--- config.mk ---
export PLATFORM = ihp-sg13g2
export DESIGN_NAME = alu_op_issue_flat
export DESIGN_NICKNAME = d
export VERILOG_FILES = /design/src/rtl/alu_op_issue_if.sv /design/src/rtl/alu_op_issue.sv /design/src/flat_wrapper.sv
export SDC_FILE = /design/constraint.sdc
export NUM_CORES = 1
export LEC_CHECK = 0
export BUFFER_PORTS_ARGS = -buffer_cell sg13g2_buf_4
export CORE_MARGIN = 25
export CORE_UTILIZATION = 45
export CTS_BUF_LIST = sg13g2_buf_4 sg13g2_buf_8
export DETAILED_ROUTE_END_ITERATION = 7
export HOLD_SLACK_MARGIN = 0.15
export PLACE_DENSITY = 0.69
export SLEW_MARGIN = 10
export SYNTH_ARGS = -nofsm -noshare
export SYNTH_HDL_FRONTEND = slang
export SYNTH_SLANG_ARGS = --single-unit
--- constraint.sdc ---
create_clock -name clk -period 1.35 [get_ports clk]
set_clock_uncertainty 0.2 [all_clocks]
set_input_delay 0.135 -clock clk [delete_from_list [all_inputs] [get_ports clk]]
set_output_delay 0.135 -clock clk [all_outputs]
set_load 0.03 [all_outputs]
--- src/rtl/alu_op_issue_if.sv ---
// ----------------------------------------------------------------------------
// alu_op_issue_if
//   Bundles the two streaming handshakes of the ALU issue stage.
//   Input stream : in_valid/in_ready carrying {in_sel, in_a, in_b}
//   Output stream: out_valid/out_ready carrying {out_y, out_sel, out_zero}
//   master : the environment (drives ops upstream, sinks results downstream)
//   slave  : the issue block
// ----------------------------------------------------------------------------
interface alu_op_issue_if;
   logic       in_valid;
   logic       in_ready;
   logic [3:0] in_sel;
   logic [3:0] in_a;
   logic [3:0] in_b;

   logic       out_valid;
   logic       out_ready;
   logic [4:0] out_y;
   logic [3:0] out_sel;
   logic       out_zero;

   modport master (
      output in_valid, in_sel, in_a, in_b, out_ready,
      input  in_ready, out_valid, out_y, out_sel, out_zero
   );

   modport slave (
      input  in_valid, in_sel, in_a, in_b, out_ready,
      output in_ready, out_valid, out_y, out_sel, out_zero
   );
endinterface

--- src/rtl/alu_op_issue.sv ---
// ----------------------------------------------------------------------------
// alu_op_issue
//   Issue stage in front of a 4-bit combinational ALU. Ops are buffered in a
//   DEPTH-entry FIFO, moved into a registered issue slot that drives the ALU
//   inputs, and the ALU's 5-bit result is captured into a registered result
//   slot together with its select code and a zero flag. Strict in-order.
//
//   Ports
//     clk, rst_n   : clock, asynchronous active-low reset
//     bus (slave)  : in_valid/in_ready/in_sel/in_a/in_b and
//                    out_valid/out_ready/out_y/out_sel/out_zero
//     alu_a/b/sel  : registered ALU operands and select (issue slot)
//     alu_y        : combinational ALU result for the current alu_*
//     count        : FIFO occupancy, issue and result slots not included
//
//   DEPTH must be a power of two and at least 2 so the pointers wrap on
//   their own; count carries one extra bit to tell full from empty.
// ----------------------------------------------------------------------------
module alu_op_issue #(
   parameter int DEPTH = 4
) (
   input  logic                   clk,
   input  logic                   rst_n,
   alu_op_issue_if.slave          bus,
   output logic [3:0]             alu_a,
   output logic [3:0]             alu_b,
   output logic [3:0]             alu_sel,
   input  logic [4:0]             alu_y,
   output logic [$clog2(DEPTH):0] count
);
   localparam int AW = $clog2(DEPTH);
   localparam int CW = AW + 1;

   typedef struct packed {
      logic [3:0] sel;
      logic [3:0] a;
      logic [3:0] b;
   } op_t;

   op_t           mem [DEPTH];
   op_t           in_op;
   op_t           head;
   logic [AW-1:0] wr_ptr;
   logic [AW-1:0] rd_ptr;

   logic          push;
   logic          iss_v;
   logic          res_adv;
   logic          iss_load;

   // ------------------------------------------------------------------------
   // Handshake decode. in_ready depends only on registered count so it has
   // no combinational path from in_valid or out_ready.
   // ------------------------------------------------------------------------
   assign in_op        = '{sel: bus.in_sel, a: bus.in_a, b: bus.in_b};
   assign bus.in_ready = (count != CW'(DEPTH));
   assign push         = bus.in_valid && bus.in_ready;

   // The result slot takes a new result whenever it is empty or being
   // drained this cycle; the issue slot refills whenever it is empty or its
   // op is moving into the result slot.
   assign res_adv  = iss_v && (!bus.out_valid || bus.out_ready);
   assign iss_load = (count != '0) && (!iss_v || res_adv);

   assign head = mem[rd_ptr];

   // ------------------------------------------------------------------------
   // FIFO storage: data only, no reset needed since count gates every read.
   // ------------------------------------------------------------------------
   always_ff @(posedge clk) begin
      if (push) mem[wr_ptr] <= in_op;
   end

   // ------------------------------------------------------------------------
   // FIFO pointers and occupancy. Push and pop in the same cycle leave count
   // unchanged; a push is never seen when full because in_ready is low.
   // ------------------------------------------------------------------------
   always_ff @(posedge clk or negedge rst_n) begin
      if (!rst_n) begin
         wr_ptr <= '0;
         rd_ptr <= '0;
         count  <= '0;
      end else begin
         if (push)     wr_ptr <= wr_ptr + AW'(1);
         if (iss_load) rd_ptr <= rd_ptr + AW'(1);
         case ({push, iss_load})
            2'b10:   count <= count + CW'(1);
            2'b01:   count <= count - CW'(1);
            default: count <= count;
         endcase
      end
   end

   // ------------------------------------------------------------------------
   // Issue slot. alu_* hold their last values while the slot is empty so
   // the ALU inputs do not toggle needlessly.
   // ------------------------------------------------------------------------
   always_ff @(posedge clk or negedge rst_n) begin
      if (!rst_n) begin
         iss_v   <= 1'b0;
         alu_sel <= '0;
         alu_a   <= '0;
         alu_b   <= '0;
      end else if (iss_load) begin
         iss_v   <= 1'b1;
         alu_sel <= head.sel;
         alu_a   <= head.a;
         alu_b   <= head.b;
      end else if (res_adv) begin
         iss_v   <= 1'b0;
      end
   end

   // ------------------------------------------------------------------------
   // Result slot. Captured fields stay frozen while out_valid && !out_ready,
   // and also hold once the slot empties.
   // ------------------------------------------------------------------------
   always_ff @(posedge clk or negedge rst_n) begin
      if (!rst_n) begin
         bus.out_valid <= 1'b0;
         bus.out_y     <= '0;
         bus.out_sel   <= '0;
         bus.out_zero  <= 1'b0;
      end else if (res_adv) begin
         bus.out_valid <= 1'b1;
         bus.out_y     <= alu_y;
         bus.out_sel   <= alu_sel;
         bus.out_zero  <= (alu_y == 5'b00000);
      end else if (bus.out_valid && bus.out_ready) begin
         bus.out_valid <= 1'b0;
      end
   end

endmodule

--- src/flat_wrapper.sv ---
// flat-port wrapper written by rule: the top's interface ports become plain ports
module alu_op_issue_flat 
#(
   parameter int DEPTH = 4
)
  (clk, rst_n, alu_a, alu_b, alu_sel, alu_y, count, bus_in_valid, bus_in_sel, bus_in_a, bus_in_b, bus_out_ready, bus_in_ready, bus_out_valid, bus_out_y, bus_out_sel, bus_out_zero);
  alu_op_issue_if bus_i ();
  input  logic clk;
  input  logic rst_n;
  output logic [3:0] alu_a;
  output logic [3:0] alu_b;
  output logic [3:0] alu_sel;
  input  logic [4:0] alu_y;
  output logic [$clog2(DEPTH):0] count;
  input wire logic [$bits(bus_i.in_valid)-1:0] bus_in_valid;
  input wire logic [$bits(bus_i.in_sel)-1:0] bus_in_sel;
  input wire logic [$bits(bus_i.in_a)-1:0] bus_in_a;
  input wire logic [$bits(bus_i.in_b)-1:0] bus_in_b;
  input wire logic [$bits(bus_i.out_ready)-1:0] bus_out_ready;
  output wire logic [$bits(bus_i.in_ready)-1:0] bus_in_ready;
  output wire logic [$bits(bus_i.out_valid)-1:0] bus_out_valid;
  output wire logic [$bits(bus_i.out_y)-1:0] bus_out_y;
  output wire logic [$bits(bus_i.out_sel)-1:0] bus_out_sel;
  output wire logic [$bits(bus_i.out_zero)-1:0] bus_out_zero;
  assign bus_i.in_valid = bus_in_valid;
  assign bus_i.in_sel = bus_in_sel;
  assign bus_i.in_a = bus_in_a;
  assign bus_i.in_b = bus_in_b;
  assign bus_i.out_ready = bus_out_ready;
  assign bus_in_ready = bus_i.in_ready;
  assign bus_out_valid = bus_i.out_valid;
  assign bus_out_y = bus_i.out_y;
  assign bus_out_sel = bus_i.out_sel;
  assign bus_out_zero = bus_i.out_zero;
  alu_op_issue #(.DEPTH(DEPTH)) u_core (.clk(clk), .rst_n(rst_n), .bus(bus_i), .alu_a(alu_a), .alu_b(alu_b), .alu_sel(alu_sel), .alu_y(alu_y), .count(count));
endmodule
### After elaboration in Yosys (flattened, before gate mapping)

Memories as Yosys holds them, arrays and structs flattened. A register that Yosys moved wholly into a read port is not among the register bits.
Cells that the tools add are included.

| word-level totals | value |
|---|---|
| register bits after elaboration | 19 |
| memory bits (writable) | 48 |
| input port bits | 21 |
| word-level logic and storage cells | 37 |
| memories kept | 1 |

| operators by class | value |
|---|---|
| add/subtract/negate cells | 4 |
| equal/unequal tests | 3 |
| mux-type cells | 7 |
| reduce and logical (&&, ||, !) cells | 14 |

Memory list:

| name | depth | width | rd ports | clocked after memory_dff | write ports | line | RTL |
|---|---|---|---|---|---|---|---|
| u_core.mem | 4 | 12 | 1 | 1 | 1 | alu_op_issue.sv:40 | `op_t mem [DEPTH];` |

Operator list:

| operator | number |
|---|---|
| 2-to-1 mux 1 bit | 6 |
| case mux 3 bit (2 select lines) | 1 |
| nonzero test 2 bit | 3 |
| zero test 5 bit | 1 |
| adder 2 x 1 -> 2 bit, second input constant | 2 |
| logical AND 1 bit | 4 |
| adder 3 x 1 -> 3 bit, second input constant | 1 |
| zero test 1 bit | 3 |
| inequality test 3 bit, second input constant | 1 |
| nonzero test 3 bit | 1 |
| subtractor 3 x 1 -> 3 bit, second input constant | 1 |
| equality test 2 x 1 -> 1 bit, second input constant | 1 |
| equality test 2 bit, second input constant | 1 |
| logical OR 1 bit | 2 |

### Depth between registers and ports, before layout

Gate-level depths: netlist of the first run.

| depth | value |
|---|---|
| word-level depth | 7 |
| gate-level depth with buffers | 6 |
| mapped depth without buffers | 4 |

### Worst setup path before layout of the first run

Ideal clock, no wire load.

| timing | value |
|---|---|
| kind | reg-to-reg |
| from | reg u_core.count[0] |
| to | mem u_core.mem[3][10] (netlist bit) |
| library setup time | 0.122 ns |
| data arrival time | 1.010 ns |
| required time | 1.028 ns |
| path slack | 0.018 ns |
| cell stages (with the launch flop) | 6 |
| clock period less this slack | 1.332 ns |
| path through | dfrbpq_1 > nor2_2 > nand2_2 > and4_2 > buf_8 > mux2_1 |

| on the way | value |
|---|---|
| longest elaborated chain between the ends | 4 |

RTL lines:

| element | line | RTL |
|---|---|---|
| start, declared | alu_op_issue.sv:29 | `output logic [$clog2(DEPTH):0] count` |
| start signal, assigned | alu_op_issue.sv:87 | `2'b10: count <= count + CW'(1);` |
| start signal, assigned | alu_op_issue.sv:88 | `2'b01: count <= count - CW'(1);` |
| start signal, assigned | alu_op_issue.sv:89 | `default: count <= count;` |
| inequality test 3 bit | alu_op_issue.sv:56 | `assign bus.in_ready = (count != CW'(DEPTH));` |
| net bus_in_ready | flat_wrapper.sv:20 | `output wire logic [$bits(bus_i.in_ready)-1:0] bus_in_ready;` |
| logical AND 1 bit | alu_op_issue.sv:57 | `assign push = bus.in_valid && bus.in_ready;` |
| 2-to-1 mux 1 bit | alu_op_issue.sv:71 | `if (push) mem[wr_ptr] <= in_op;` |
| 2-to-1 mux 1 bit (implied by the code) | alu_op_issue.sv:71 |  |
| end, declared | alu_op_issue.sv:40 |  |

The timed path passes the listed nets, and every way through them passes these cells.

### Final worst setup path of the first run

| timing | value |
|---|---|
| from | reg u_core.count[0] |
| to | mem u_core.mem[0][0] (netlist bit) |

| on the way | value |
|---|---|
| longest elaborated chain between the ends | 4 |

RTL lines:

| element | line |
|---|---|
| inequality test 3 bit | alu_op_issue.sv:56 |
| logical AND 1 bit | alu_op_issue.sv:57 |
| 2-to-1 mux 1 bit | alu_op_issue.sv:71 |
| 2-to-1 mux 1 bit (implied by the code) | alu_op_issue.sv:71 |

Every way passes these cells.

==> reports/results.txt, run 1 <==
Die Area: 28300 um2
Synth area leader: dfrbpq_1
clock buffer depth: 2
Via Count: 2353
die height: 168 um
Final Critical Period: 1.25 ns
Leakage: 348 nW
fraction of layout cells with a size suffix above 1: 0.185
Top Ports: 48
Critical Path End Type: register
vias in the first global route: 2681
Mapped Area: 6300 um2
CTS buffer count: 17
GR Overflow Total: 0
ANT nets after route: 0
WP data required: 1.36 ns
setup_tns: 0 ns
IO buf count: 47
delay-heaviest family, CP: simple AND/OR/NAND/NOR gates
VDD IR max: 17.9 mV
CTS Root Cell: buf_4
Rows: 30
n_diodes: 0
Final Util: 0.693
first-pass GRT wire length: 18800 um
syn avg cell area: 28.7 um2
Die X: 168 um
Setup violations, final: 0
Post-CTS Setup Bufs: 0
Area contributors post-synth: dfrbpq_1 (61%), mux2_1 (20%), mux4_1 (7.3%)
CP Buf/Inv Count: 1
routability cong.: 0.523
final routed DRC violation total: 0
slew margin rel.: 0.905
DR iter-0 viols: 108
CP max-delay cell: buf_1
Clock Latency Late Sink: 0.33 ns
Crit Path Class: register to register
RSZ-0062 raised after global routing: no
fin area: 9240 um2
endpoints failing hold: 0
CP Max Fanout: 7
Post-Syn Instances: 220
# Taps: 0
CTS tree: done
Main synth FF type: dfrbpq_1
CTS sink cnt: 79
crit path DAT: 1.27 ns
Peak Freq: 798 MHz
most instantiated cells after synthesis: dfrbpq_1 (79), mux2_1 (68), mux4_1 (12)
Final period util: 0.928
core footprint: 13300 um2
Yosys cell types: 28
crit start category: register
Yosys warnings: 1
initial antenna violation count: 0
failing checks: fanout limit
Power Dens Cells: 1190 nW/um2
Avg WL per Cell: 27.4 um
Yosys reg bits: 79
H-tree Lvls: 4
maxcap violations: 0
Worst-path clk slew: 0.03 ns
HP Class: register to register
status: finished, violations left
Critical Path, Cell by Cell: nor2_2 > nand2_2 > nand3_1 > buf_1 > mux2_2
GRT Overall Usage: 0.0591
max-fanout violation count: 1
worst slew pin tran: 0.239 ns
Placed Area: 7340 um2
final wirelength: 11800 um
Total Nets Final: 455
largest net degree at the start of global routing: 17
Initial Util: 0.473
detail-routed via count per cell: 5.43
Final Slew Violations: 0
1st-pass router iterations: 4
most frequent cell after synthesis: dfrbpq_1
area delta synth->final: 46.6%
post-DP HPWL: 7670 um
Seq/Total Area, Yosys: 0.614
Max stage delay on crit path: 0.23 ns
Yosys top cell area share: 0.614
[cell families after synthesis]
logic type,after synthesis,synth area share
and+or+nand+nor,30,0.0466
xor gates and xnor gates,5,0.0115
DFF,79,0.614
AOI/OAI and AO/OA,6,0.00921
buffers and inverters,15,0.0366
other,1,0.00115
muxes,84,0.281
[flip-flops by register name, summed over array words and instances, names as in the netlist]
signal,cells
u_core.alu_a,4
u_core.alu_b,4
u_core.alu_sel,4
u_core.bus.out_sel,4
u_core.bus.out_valid,1
u_core.bus.out_y,5
u_core.bus.out_zero,1
u_core.count,3
u_core.iss_v,1
u_core.mem,48
u_core.rd_ptr,2
u_core.wr_ptr,2
[placed cells by master, fill, tap and decap left out, types with 4 or more instances in the layout]
cell           synthesis  final
tiehi                  1     48
buf_4                  3     49
buf_8                  6     20
xnor2_1                4      4
nand2b_1               4      4
mux2_1                68     68
dlygate4sd3_1          0     92
nor2_1                 5      5
mux2_2                 4      4
buf_1                  1     15
dfrbpq_1              79     79
nand2_1                5      5
mux4_1                12     12
[timing repair]
| item | 4_1_cts | 5_1_grt |
|---|---|---|
| gates resized for setup | 0 | 0 |
| hold buffers | 92 | 0 |
| endpoints found under the hold margin | 108 | 0 |
[area by class of cell]
| class | count | area [um2] |
|---|---|---|
| clock buffers | 17 | 392 |
| multi-input cells | 125 | 2200 |
| tie cells | 48 | 348 |
| inverters | 2 | 10.9 |
| repair buffers | 161 | 2420 |
| flip-flops and latches | 79 | 3870 |
| fillers | 567 | 4090 |
| clock inverters | 1 | 5.44 |
[where the power goes]
group / total, W / switching [W] / internal [W]
registers: 0.00521 / 0.000431 / 0.00478
logic: 0.00432 / 0.00137 / 0.00295
clock network: 0.00149 / 0.000593 / 0.000894
[worst register-to-register path, delay by kind of cell, from the launching register on]
kind	cells	stage delay, ns
mux	1	0.23
buf+inv	1	0.23
simple gates	3	0.29
flops	1	0.19
[metrics by stage]
step / instances / hold WS [ns] / power [W] / setup slack, ns
5_1_grt: 433 / 0.160 / 0.0115 / 0.0308
3_5_place_dp: 323 / 0.0887 / 0.00828 / 0.117
2_1_floorplan: 267 / 0.0320 / 0.00737 / 0.0179
3_3_place_gp: 323 / 0.0791 / 0.00822 / 0.146
6_report: 433 / 0.150 / 0.0110 / 0.0973
4_1_cts: 433 / 0.152 / 0.0110 / 0.122
[routing by layer]
| layer | vias up | global-route usage | wire (um) |
|---|---|---|---|
| Metal5 | - | 0 | 0 |
| Metal1 | 1251 | - | - |
| Metal2 | 1092 | 0.150 | 6600 |
| Metal3 | 10 | 0.0926 | 5210 |
| Metal4 | 0 | 0 | 34 |
[worst paths after layout]
check                                 start               end  slack [ns]  cells after the start
min in group asynchronous             rst_n  u_core.wr_ptr[0]        0.20                      2
hold / removal             u_core.mem[0][1]  u_core.mem[0][1]        0.15                      1
setup / recovery            u_core.count[0]  u_core.mem[0][0]         0.1                      5
max in group asynchronous             rst_n   u_core.alu_a[2]        0.45                      3
hold reg to reg            u_core.mem[0][1]  u_core.mem[0][1]        0.15                      1
setup reg to reg            u_core.count[0]  u_core.mem[0][0]         0.1                      5
(Power assumes the default switching activity.)
==> inputs of run 2 (changes only) <==
--- a/config.mk
+++ b/config.mk
@@ -5,13 +5,14 @@
 export SDC_FILE = /design/constraint.sdc
 export NUM_CORES = 1
 export LEC_CHECK = 0
+export ABC_AREA = 1
 export BUFFER_PORTS_ARGS = -buffer_cell sg13g2_buf_4
-export CORE_MARGIN = 25
+export CORE_MARGIN = 20
 export CORE_UTILIZATION = 45
 export CTS_BUF_LIST = sg13g2_buf_4 sg13g2_buf_8
 export DETAILED_ROUTE_END_ITERATION = 7
 export HOLD_SLACK_MARGIN = 0.15
-export PLACE_DENSITY = 0.69
+export PLACE_DENSITY = 0.68
 export SLEW_MARGIN = 10
 export SYNTH_ARGS = -nofsm -noshare
 export SYNTH_HDL_FRONTEND = slang
==> reports/results.txt, run 2 <==
fraction of layout cells with a size suffix above 1: 0.158 (was 0.185)
IO buf count: 47 (unchanged)
endpoints failing hold: 1 (was 0)
GR Overflow Total: 0 (unchanged)
Placed Area: 7610 um2 (was 7340 um2)
Synth area leader: dfrbpq_1 (unchanged)
H-tree Lvls: 4 (unchanged)
most instantiated cells after synthesis: o21ai_1 (107), dfrbpq_1 (79), nand2_1 (67) (was dfrbpq_1 (79), mux2_1 (68), mux4_1 (12))
Main synth FF type: dfrbpq_1 (unchanged)
detail-routed via count per cell: 5.35 (was 5.43)
Seq/Total Area, Yosys: 0.588 (was 0.614)
largest reg by FF count: u_core.mem (unchanged)
worst slew pin tran: 0.252 ns (was 0.239 ns)
clock buffer depth: 2 (unchanged)
CTS sink cnt: 79 (unchanged)
Die X: 161 um (was 168 um)
cts hold-fix bufs: 93 (was 92)
Yosys warnings: 1 (unchanged)
biggest registers after layout: u_core.mem: 48 flops, u_core.bus.out_y: 5 flops (unchanged)
Yosys top cell area share: 0.588 (was 0.614)
DR iter-0 viols: 142 (was 108)
area delta synth->final: 45.2% (was 46.6%)
most used cell, CP: nand2_1
post-DP HPWL: 8740 um (was 7670 um)
WHS: -0.145 ns (was 0.150 ns)
maxcap violations: 0 (unchanged)
WP data required: 1.35 ns (was 1.36 ns)
CP max-delay cell: dlygate4sd3_1 (was buf_1)
CTS buffer count: 17 (unchanged)
failing checks: hold timing, fanout limit (was fanout limit)
fin area: 9560 um2 (was 9240 um2)
die height: 161 um (was 168 um)
Metal3 WL post-DR: 5930 um (was 5210 um)
VDD IR max: 56.3 mV (was 17.9 mV)
Final Util: 0.677 (was 0.693)
final routed DRC violation total: 0 (unchanged)
Die Area: 25900 um2 (was 28300 um2)
syn avg cell area: 16.8 um2 (was 28.7 um2)
Metal2 wire length: 7050 um (was 6600 um)
core footprint: 14100 um2 (was 13300 um2)
Yosys cell types: 21 (was 28)
filler instances: 656 (was 567)
Rows: 31 (was 30)
Post-Syn Instances: 392 (was 220)
CTS tree: done (unchanged)
Max stage delay on crit path: 0.39 ns (was 0.23 ns)
final wirelength: 13300 um (was 11800 um)
Mapped Area: 6580 um2 (was 6300 um2)
Critical Path End Type: register (unchanged)
Final period util: 0.961 (was 0.928)
first-pass GRT wire length: 21500 um (was 18800 um)
Final Critical Period: 1.30 ns (was 1.25 ns)
Clock Latency Late Sink: 0.33 ns (about the same)
largest net degree at the start of global routing: 17 (unchanged)
1st-pass router iterations: 4 (unchanged)
most frequent cell after synthesis: o21ai_1 (was dfrbpq_1)
Via Count: 3315 (was 2353)
Yosys reg bits: 79 (unchanged)
CTS Root Cell: buf_4 (unchanged)
Area contributors post-synth: dfrbpq_1 (59%), o21ai_1 (15%), nand2_1 (7.4%) (was dfrbpq_1 (61%), mux2_1 (20%), mux4_1 (7.3%))
vias in the first global route: 3460 (was 2681)
Avg WL per Cell: 21.4 um (was 27.4 um)
most frequent cells in the layout: o21ai_1 (107), dlygate4sd3_1 (93), dfrbpq_1 (78) (was dlygate4sd3_1 (92), dfrbpq_1 (79), mux2_1 (68))
Leakage: 369 nW (was 348 nW)
Setup violations, final: 0 (unchanged)
Multi-input gate area: 2080 um2 (was 2200 um2)
slew margin rel.: 0.899 (was 0.905)
most common cell after layout, fill and taps aside: o21ai_1 (was dlygate4sd3_1)
Peak Freq: 771 MHz (was 798 MHz)
Crit Path Class: register to register (unchanged)
n_diodes: 0 (unchanged)
# Taps: 0 (unchanged)
register area: 3870 um2 (about the same)
Worst-path clk slew: 0.03 ns (about the same)
CP Max Fanout: 6 (was 7)
crit path DAT: 1.29 ns (was 1.27 ns)
ANT nets after route: 0 (unchanged)
max-fanout violation count: 1 (unchanged)
max layer used: Metal4 (unchanged)
Total Nets Final: 642 (was 455)
status: finished, violations left (unchanged)
Critical Path, Cell by Cell: nand2_1 > nand2_2 > buf_2 > nand2_1 > dlygate4sd3_1 > o21ai_1 (was nor2_2 > nand2_2 > nand3_1 > buf_1 > mux2_2)
crit start category: register (unchanged)
HP Class: input port to register (was register to register)
initial antenna violation count: 0 (unchanged)
Top Ports: 48 (unchanged)
max reg flops: 48 (unchanged)
Metal4 WL: 280 um (was 34 um)
GRT Overall Usage: 0.0725 (was 0.0591)
Power Dens Cells: 1090 nW/um2 (was 1190 nW/um2)
routability cong.: 0.505 (was 0.523)
Initial Util: 0.466 (was 0.473)
Final Slew Violations: 0 (unchanged)
## run 2: path summary, 6_finish.rpt
kind | start | to | slack [ns] | cells after the start
worst max-delay path | u_core.bus.out_valid | u_core.bus.out_zero | 0.05 | 6
worst min-delay path | bus_out_ready | u_core.bus.out_valid | -0.14 | 4
worst max register to register | u_core.bus.out_valid | u_core.bus.out_zero | 0.05 | 6
max in group asynchronous | rst_n | u_core.rd_ptr[0] | 0.45 | 3
worst min register to register | u_core.alu_b[3] | u_core.alu_b[3] | 0.11 | 2
min in group asynchronous | rst_n | u_core.bus.out_y[0] | 0.18 | 2
## run 2: power breakdown
| group | switching (W) | internal (W) | total (W) |
|---|---|---|---|
| Combinational | 0.00188 | 0.00205 | 0.00393 |
| Sequential | 0.000358 | 0.00461 | 0.00497 |
| Clock | 0.000590 | 0.000894 | 0.00148 |
| Total | 0.00283 | 0.00755 | 0.0104 |
## run 2: critical path: cells and delay by family, from the launching register on
family | cells | cell delay, ns
and+or+nand+nor | 3 | 0.22
AOI/OAI and AO/OA | 1 | 0.05
buffers and inverters | 2 | 0.50
DFF | 1 | 0.20
## run 2: routing by layer
layer   vias to the layer above  track usage
Metal5                        -            0
Metal4                        0      0.00175
Metal3                       53        0.114
Metal2                     1523        0.183
Metal1                     1739            -
## run 2: cell type report
class,count,area share
clock inverter,1,0.000570
timing repair buffer,186,0.269
clock buffer,17,0.0410
multi-input combinational,238,0.218
sequential,79,0.405
tie,48,0.0365
inverter,51,0.0296
## run 2: per-stage QoR
| step | worst slack [ns] | TNS [ns] | power [W] | instances |
|---|---|---|---|---|
| finish | 0.0526 | 0 | 0.0104 | 620 |
| floorplan | 0.102 | 0 | 0.00683 | 439 |
| global route | -0.00331 | -0.00331 | 0.0110 | 620 |
| global placement | 0.114 | 0 | 0.00764 | 506 |
| detailed placement | 0.0974 | 0 | 0.00773 | 506 |
| CTS | 0.00168 | 0 | 0.0103 | 617 |
## run 2: what timing repair did
item,in CTS,in global routing
setup buffers,0,3
resized for setup,0,4
endpoints found under the setup margin,0,13
hold endpoints to repair,110,6
## run 2: cell families (layout without fill, tap and decap cells)
family / count (synthesis) / count (layout) / synth area share
AOI/OAI and AO/OA: 122 / 122 / 0.169
and+or+nand+nor: 111 / 111 / 0.136
DFF: 79 / 79 / 0.588
buffers and inverters: 74 / 255 / 0.0951
xor gates and xnor gates: 5 / 5 / 0.0110
other: 1 / 48 / 0.00110
==> inputs of run 3 (changes only) <==
--- a/config.mk
+++ b/config.mk
@@ -8,11 +8,11 @@
 export ABC_AREA = 1
 export BUFFER_PORTS_ARGS = -buffer_cell sg13g2_buf_4
 export CORE_MARGIN = 20
-export CORE_UTILIZATION = 45
+export CORE_UTILIZATION = 55
 export CTS_BUF_LIST = sg13g2_buf_4 sg13g2_buf_8
 export DETAILED_ROUTE_END_ITERATION = 7
 export HOLD_SLACK_MARGIN = 0.15
-export PLACE_DENSITY = 0.68
+export PLACE_DENSITY = 0.81
 export SLEW_MARGIN = 10
 export SYNTH_ARGS = -nofsm -noshare
 export SYNTH_HDL_FRONTEND = slang
==> reports/results.txt, run 3 (synthesis gave the netlist of run 2 again) <==
fraction of layout cells with a size suffix above 1: 0.165 (was 0.158)
crit path DAT: 1.36 ns (was 1.29 ns)
Crit Path Class: register to register (unchanged)
Cell Int Power: 0.00763 W (was 0.00755 W)
detail-routed via count per cell: 6.40 (was 5.35)
filler instances: 322 (was 656)
Rows: 28 (was 31)
clock share of power: 0.139 (was 0.143)
Avg WL per Cell: 30.4 um (was 21.4 um)
Metal3 Use GR: 0.139 (was 0.114)
Peak Freq: 735 MHz (was 771 MHz)
combinational fraction of design power: 0.403 (was 0.378)
Final period util: 1.01 (was 0.961)
endpoints failing hold: 0 (was 1)
vias in the first global route: 3580 (was 3460)
Tot Pwr: 0.0110 W (was 0.0104 W)
final worst setup slack: -0.0106 ns (was 0.0526 ns)
initial antenna violation count: 0 (unchanged)
Worst-path clk slew: 0.03 ns (about the same)
CP Buf/Inv Count: 3 (was 2)
Metal2 GRT Util: 0.275 (was 0.183)
Die X: 149 um (was 161 um)
IO buf count: 47 (unchanged)
clock buffer depth: 2 (unchanged)
Clock Latency Late Sink: 0.34 ns (was 0.33 ns)
final routed DRC violation total: 0 (unchanged)
Crit. path cell count: 7 (was 6)
sw frac: 0.307 (was 0.273)
Total Nets Final: 651 (was 642)
WP data required: 1.35 ns (about the same)
Initial Util: 0.571 (was 0.466)
slew margin rel.: 0.899 (about the same)
Metal4 GRT Util: 0.00504 (was 0.00175)
delay-heaviest family, CP: simple AND/OR/NAND/NOR gates (was buffers and inverters)
R2R cell count: 7 (was 6)
Via Count: 4026 (was 3315)
most used cell, CP: buf_1 (was nand2_1)
max reg flops: 48 (unchanged)
CTS sink cnt: 79 (unchanged)
ANT nets after route: 0 (unchanged)
VDD IR max: 15.2 mV (was 56.3 mV)
biggest registers after layout: u_core.mem: 48 flops, u_core.bus.out_y: 5 flops (unchanged)
Die Area: 22300 um2 (was 25900 um2)
worst slew pin tran: 0.253 ns (was 0.252 ns)
crit start category: register (unchanged)
placed insts: 507 (was 506)
post-DP HPWL: 8840 um (was 8740 um)
CP Max Fanout: 8 (was 6)
Placed Area: 7600 um2 (was 7610 um2)
WHS Path Cells: 2 (was 4)
most frequent cells in the layout: o21ai_1 (107), dlygate4sd3_1 (95), dfrbpq_1 (77) (was o21ai_1 (107), dlygate4sd3_1 (93), dfrbpq_1 (78))
GR Overflow Total: 0 (unchanged)
CP max-delay cell: dfrbpq_1 (was dlygate4sd3_1)
sequential share of power: 0.458 (was 0.479)
area delta synth->final: 47.0% (was 45.2%)
Critical Path, Cell by Cell: buf_1 > nor3_1 > nor2_2 > buf_1 > buf_1 > nand2_1 > o21ai_1 (was nand2_1 > nand2_2 > buf_2 > nand2_1 > dlygate4sd3_1 > o21ai_1)
maxcap violations: 0 (unchanged)
Top Ports: 48 (unchanged)
DP Worst Slack: 0.0247 ns (was 0.0974 ns)
Power Dens Cells: 1140 nW/um2 (was 1090 nW/um2)
Leakage: 228 nW (was 369 nW)
core footprint: 11500 um2 (was 14100 um2)
H-tree Lvls: 4 (unchanged)
max-fanout violation count: 1 (unchanged)
Setup violations, final: 4 (was 0)
HP Class: register to register (was input port to register)
Worst Setup SP: u_core.count[0] (was u_core.bus.out_valid)
fin area: 9670 um2 (was 9560 um2)
worst setup path end: u_core.alu_a[1] (was u_core.bus.out_zero)
fin cells: 629 (was 620)
reg2reg start: u_core.count[0] (was u_core.bus.out_valid)
end of the worst register-to-register path: u_core.alu_a[1] (was u_core.bus.out_zero)
GRT Overall Usage: 0.100 (was 0.0725)
failing checks: fanout limit, setup timing (was hold timing, fanout limit)
most common cell after layout, fill and taps aside: o21ai_1 (unchanged)
Final Critical Period: 1.36 ns (was 1.30 ns)
CTS buffer count: 17 (unchanged)
DR iter-0 viols: 513 (was 142)
Critical Path End Type: register (unchanged)
die height: 149 um (was 161 um)
Max stage delay on crit path: 0.20 ns (was 0.39 ns)
Final Slew Violations: 0 (unchanged)
reg2reg setup slack: -0.01 ns (was 0.05 ns)
status: finished, violations left (unchanged)
CTS tree: done (unchanged)
# Taps: 0 (unchanged)
largest net degree at the start of global routing: 17 (unchanged)
n_diodes: 0 (unchanged)
P_sw: 0.00338 W (was 0.00283 W)
final wirelength: 19100 um (was 13300 um)
1st-pass router iterations: 5 (was 4)
largest reg by FF count: u_core.mem (unchanged)
layer with the highest usage: Metal2 (unchanged)
first-pass GRT wire length: 24500 um (was 21500 um)
CTS Root Cell: buf_4 (unchanged)
routability cong.: 0.472 (was 0.505)
run 3: changes by cell type in the layout (fill, tap and decap cells not counted):
cell	before	now
buf_1	35	37
buf_2	8	11
buf_4	51	52
buf_8	16	17
dfrbpq_1	78	77
dfrbpq_2	1	2
dlygate4sd3_1	93	95
nand2_1	65	66
nand2_2	18	17
nor2_1	15	14
nor2_2	2	3
run 3: stage by stage:
step | utilization | hold slack [ns] | TNS [ns]
CTS | 0.827 | 0.155 | 0
floorplan | - | 0.0320 | 0
global route | 0.839 | 0.171 | -1.01
global placement | 0.659 | 0.0787 | 0
detailed placement | 0.659 | 0.0830 | 0
finish | 0.839 | 0.167 | -0.0277
run 3: cell type report:
cell class | count | area [um2] | area share
Sequential cell | 79 | 3870 | 0.401
Inverter | 51 | 283 | 0.0293
Clock inverter | 1 | 5.44 | 0.000563
Timing Repair Buffer | 195 | 2680 | 0.277
Tie cell | 48 | 348 | 0.0360
Multi-Input combinational cell | 238 | 2080 | 0.216
Clock buffer | 17 | 392 | 0.0405
run 3: power groups by stage:
stage / Clock (W) / Sequential, W / Combinational, W
2_1_floorplan: 0 / 0.00521 / 0.00162
3_3_place_gp: 0 / 0.00500 / 0.00258
3_5_place_dp: 0 / 0.00505 / 0.00268
4_1_cts: 0.00149 / 0.00492 / 0.00387
5_1_grt: 0.00164 / 0.00509 / 0.00470
6_report: 0.00153 / 0.00504 / 0.00444
run 3: worst min path at each step:
stage | from | endpoint | slack [ns]
floorplan | rst_n | u_core.alu_a[0] | 0.03
global placement | u_core.mem[3][2] | u_core.mem[3][2] | 0.08
detailed placement | u_core.mem[0][8] | u_core.mem[0][8] | 0.08
CTS | rst_n | u_core.bus.out_valid | 0.15
global route | u_core.count[1] | u_core.count[1] | 0.17
finish | u_core.count[1] | u_core.count[1] | 0.17
run 3: worst min-delay path, cell delays in order (launching register included):
cell and delay (ns):
dfrbpq_2 0.22, nand3_1 0.06, o21ai_1 0.05
run 3: routing by layer:
| metal | share of wire | wire length (um) | up-vias |
|---|---|---|---|
| Metal1 | - | - | 1758 |
| Metal2 | 0.51 | 9710 | 1944 |
| Metal3 | 0.37 | 7160 | 318 |
| Metal4 | 0.11 | 2190 | 6 |
| Metal5 | 0.0020 | 39 | - |
run 3: timing repair:
item,4_1_cts,5_1_grt
setup buffers,0,10
resized for setup,0,15
hold buffers,94,1
hold endpoints to repair,110,1
setup endpoints to repair,0,58
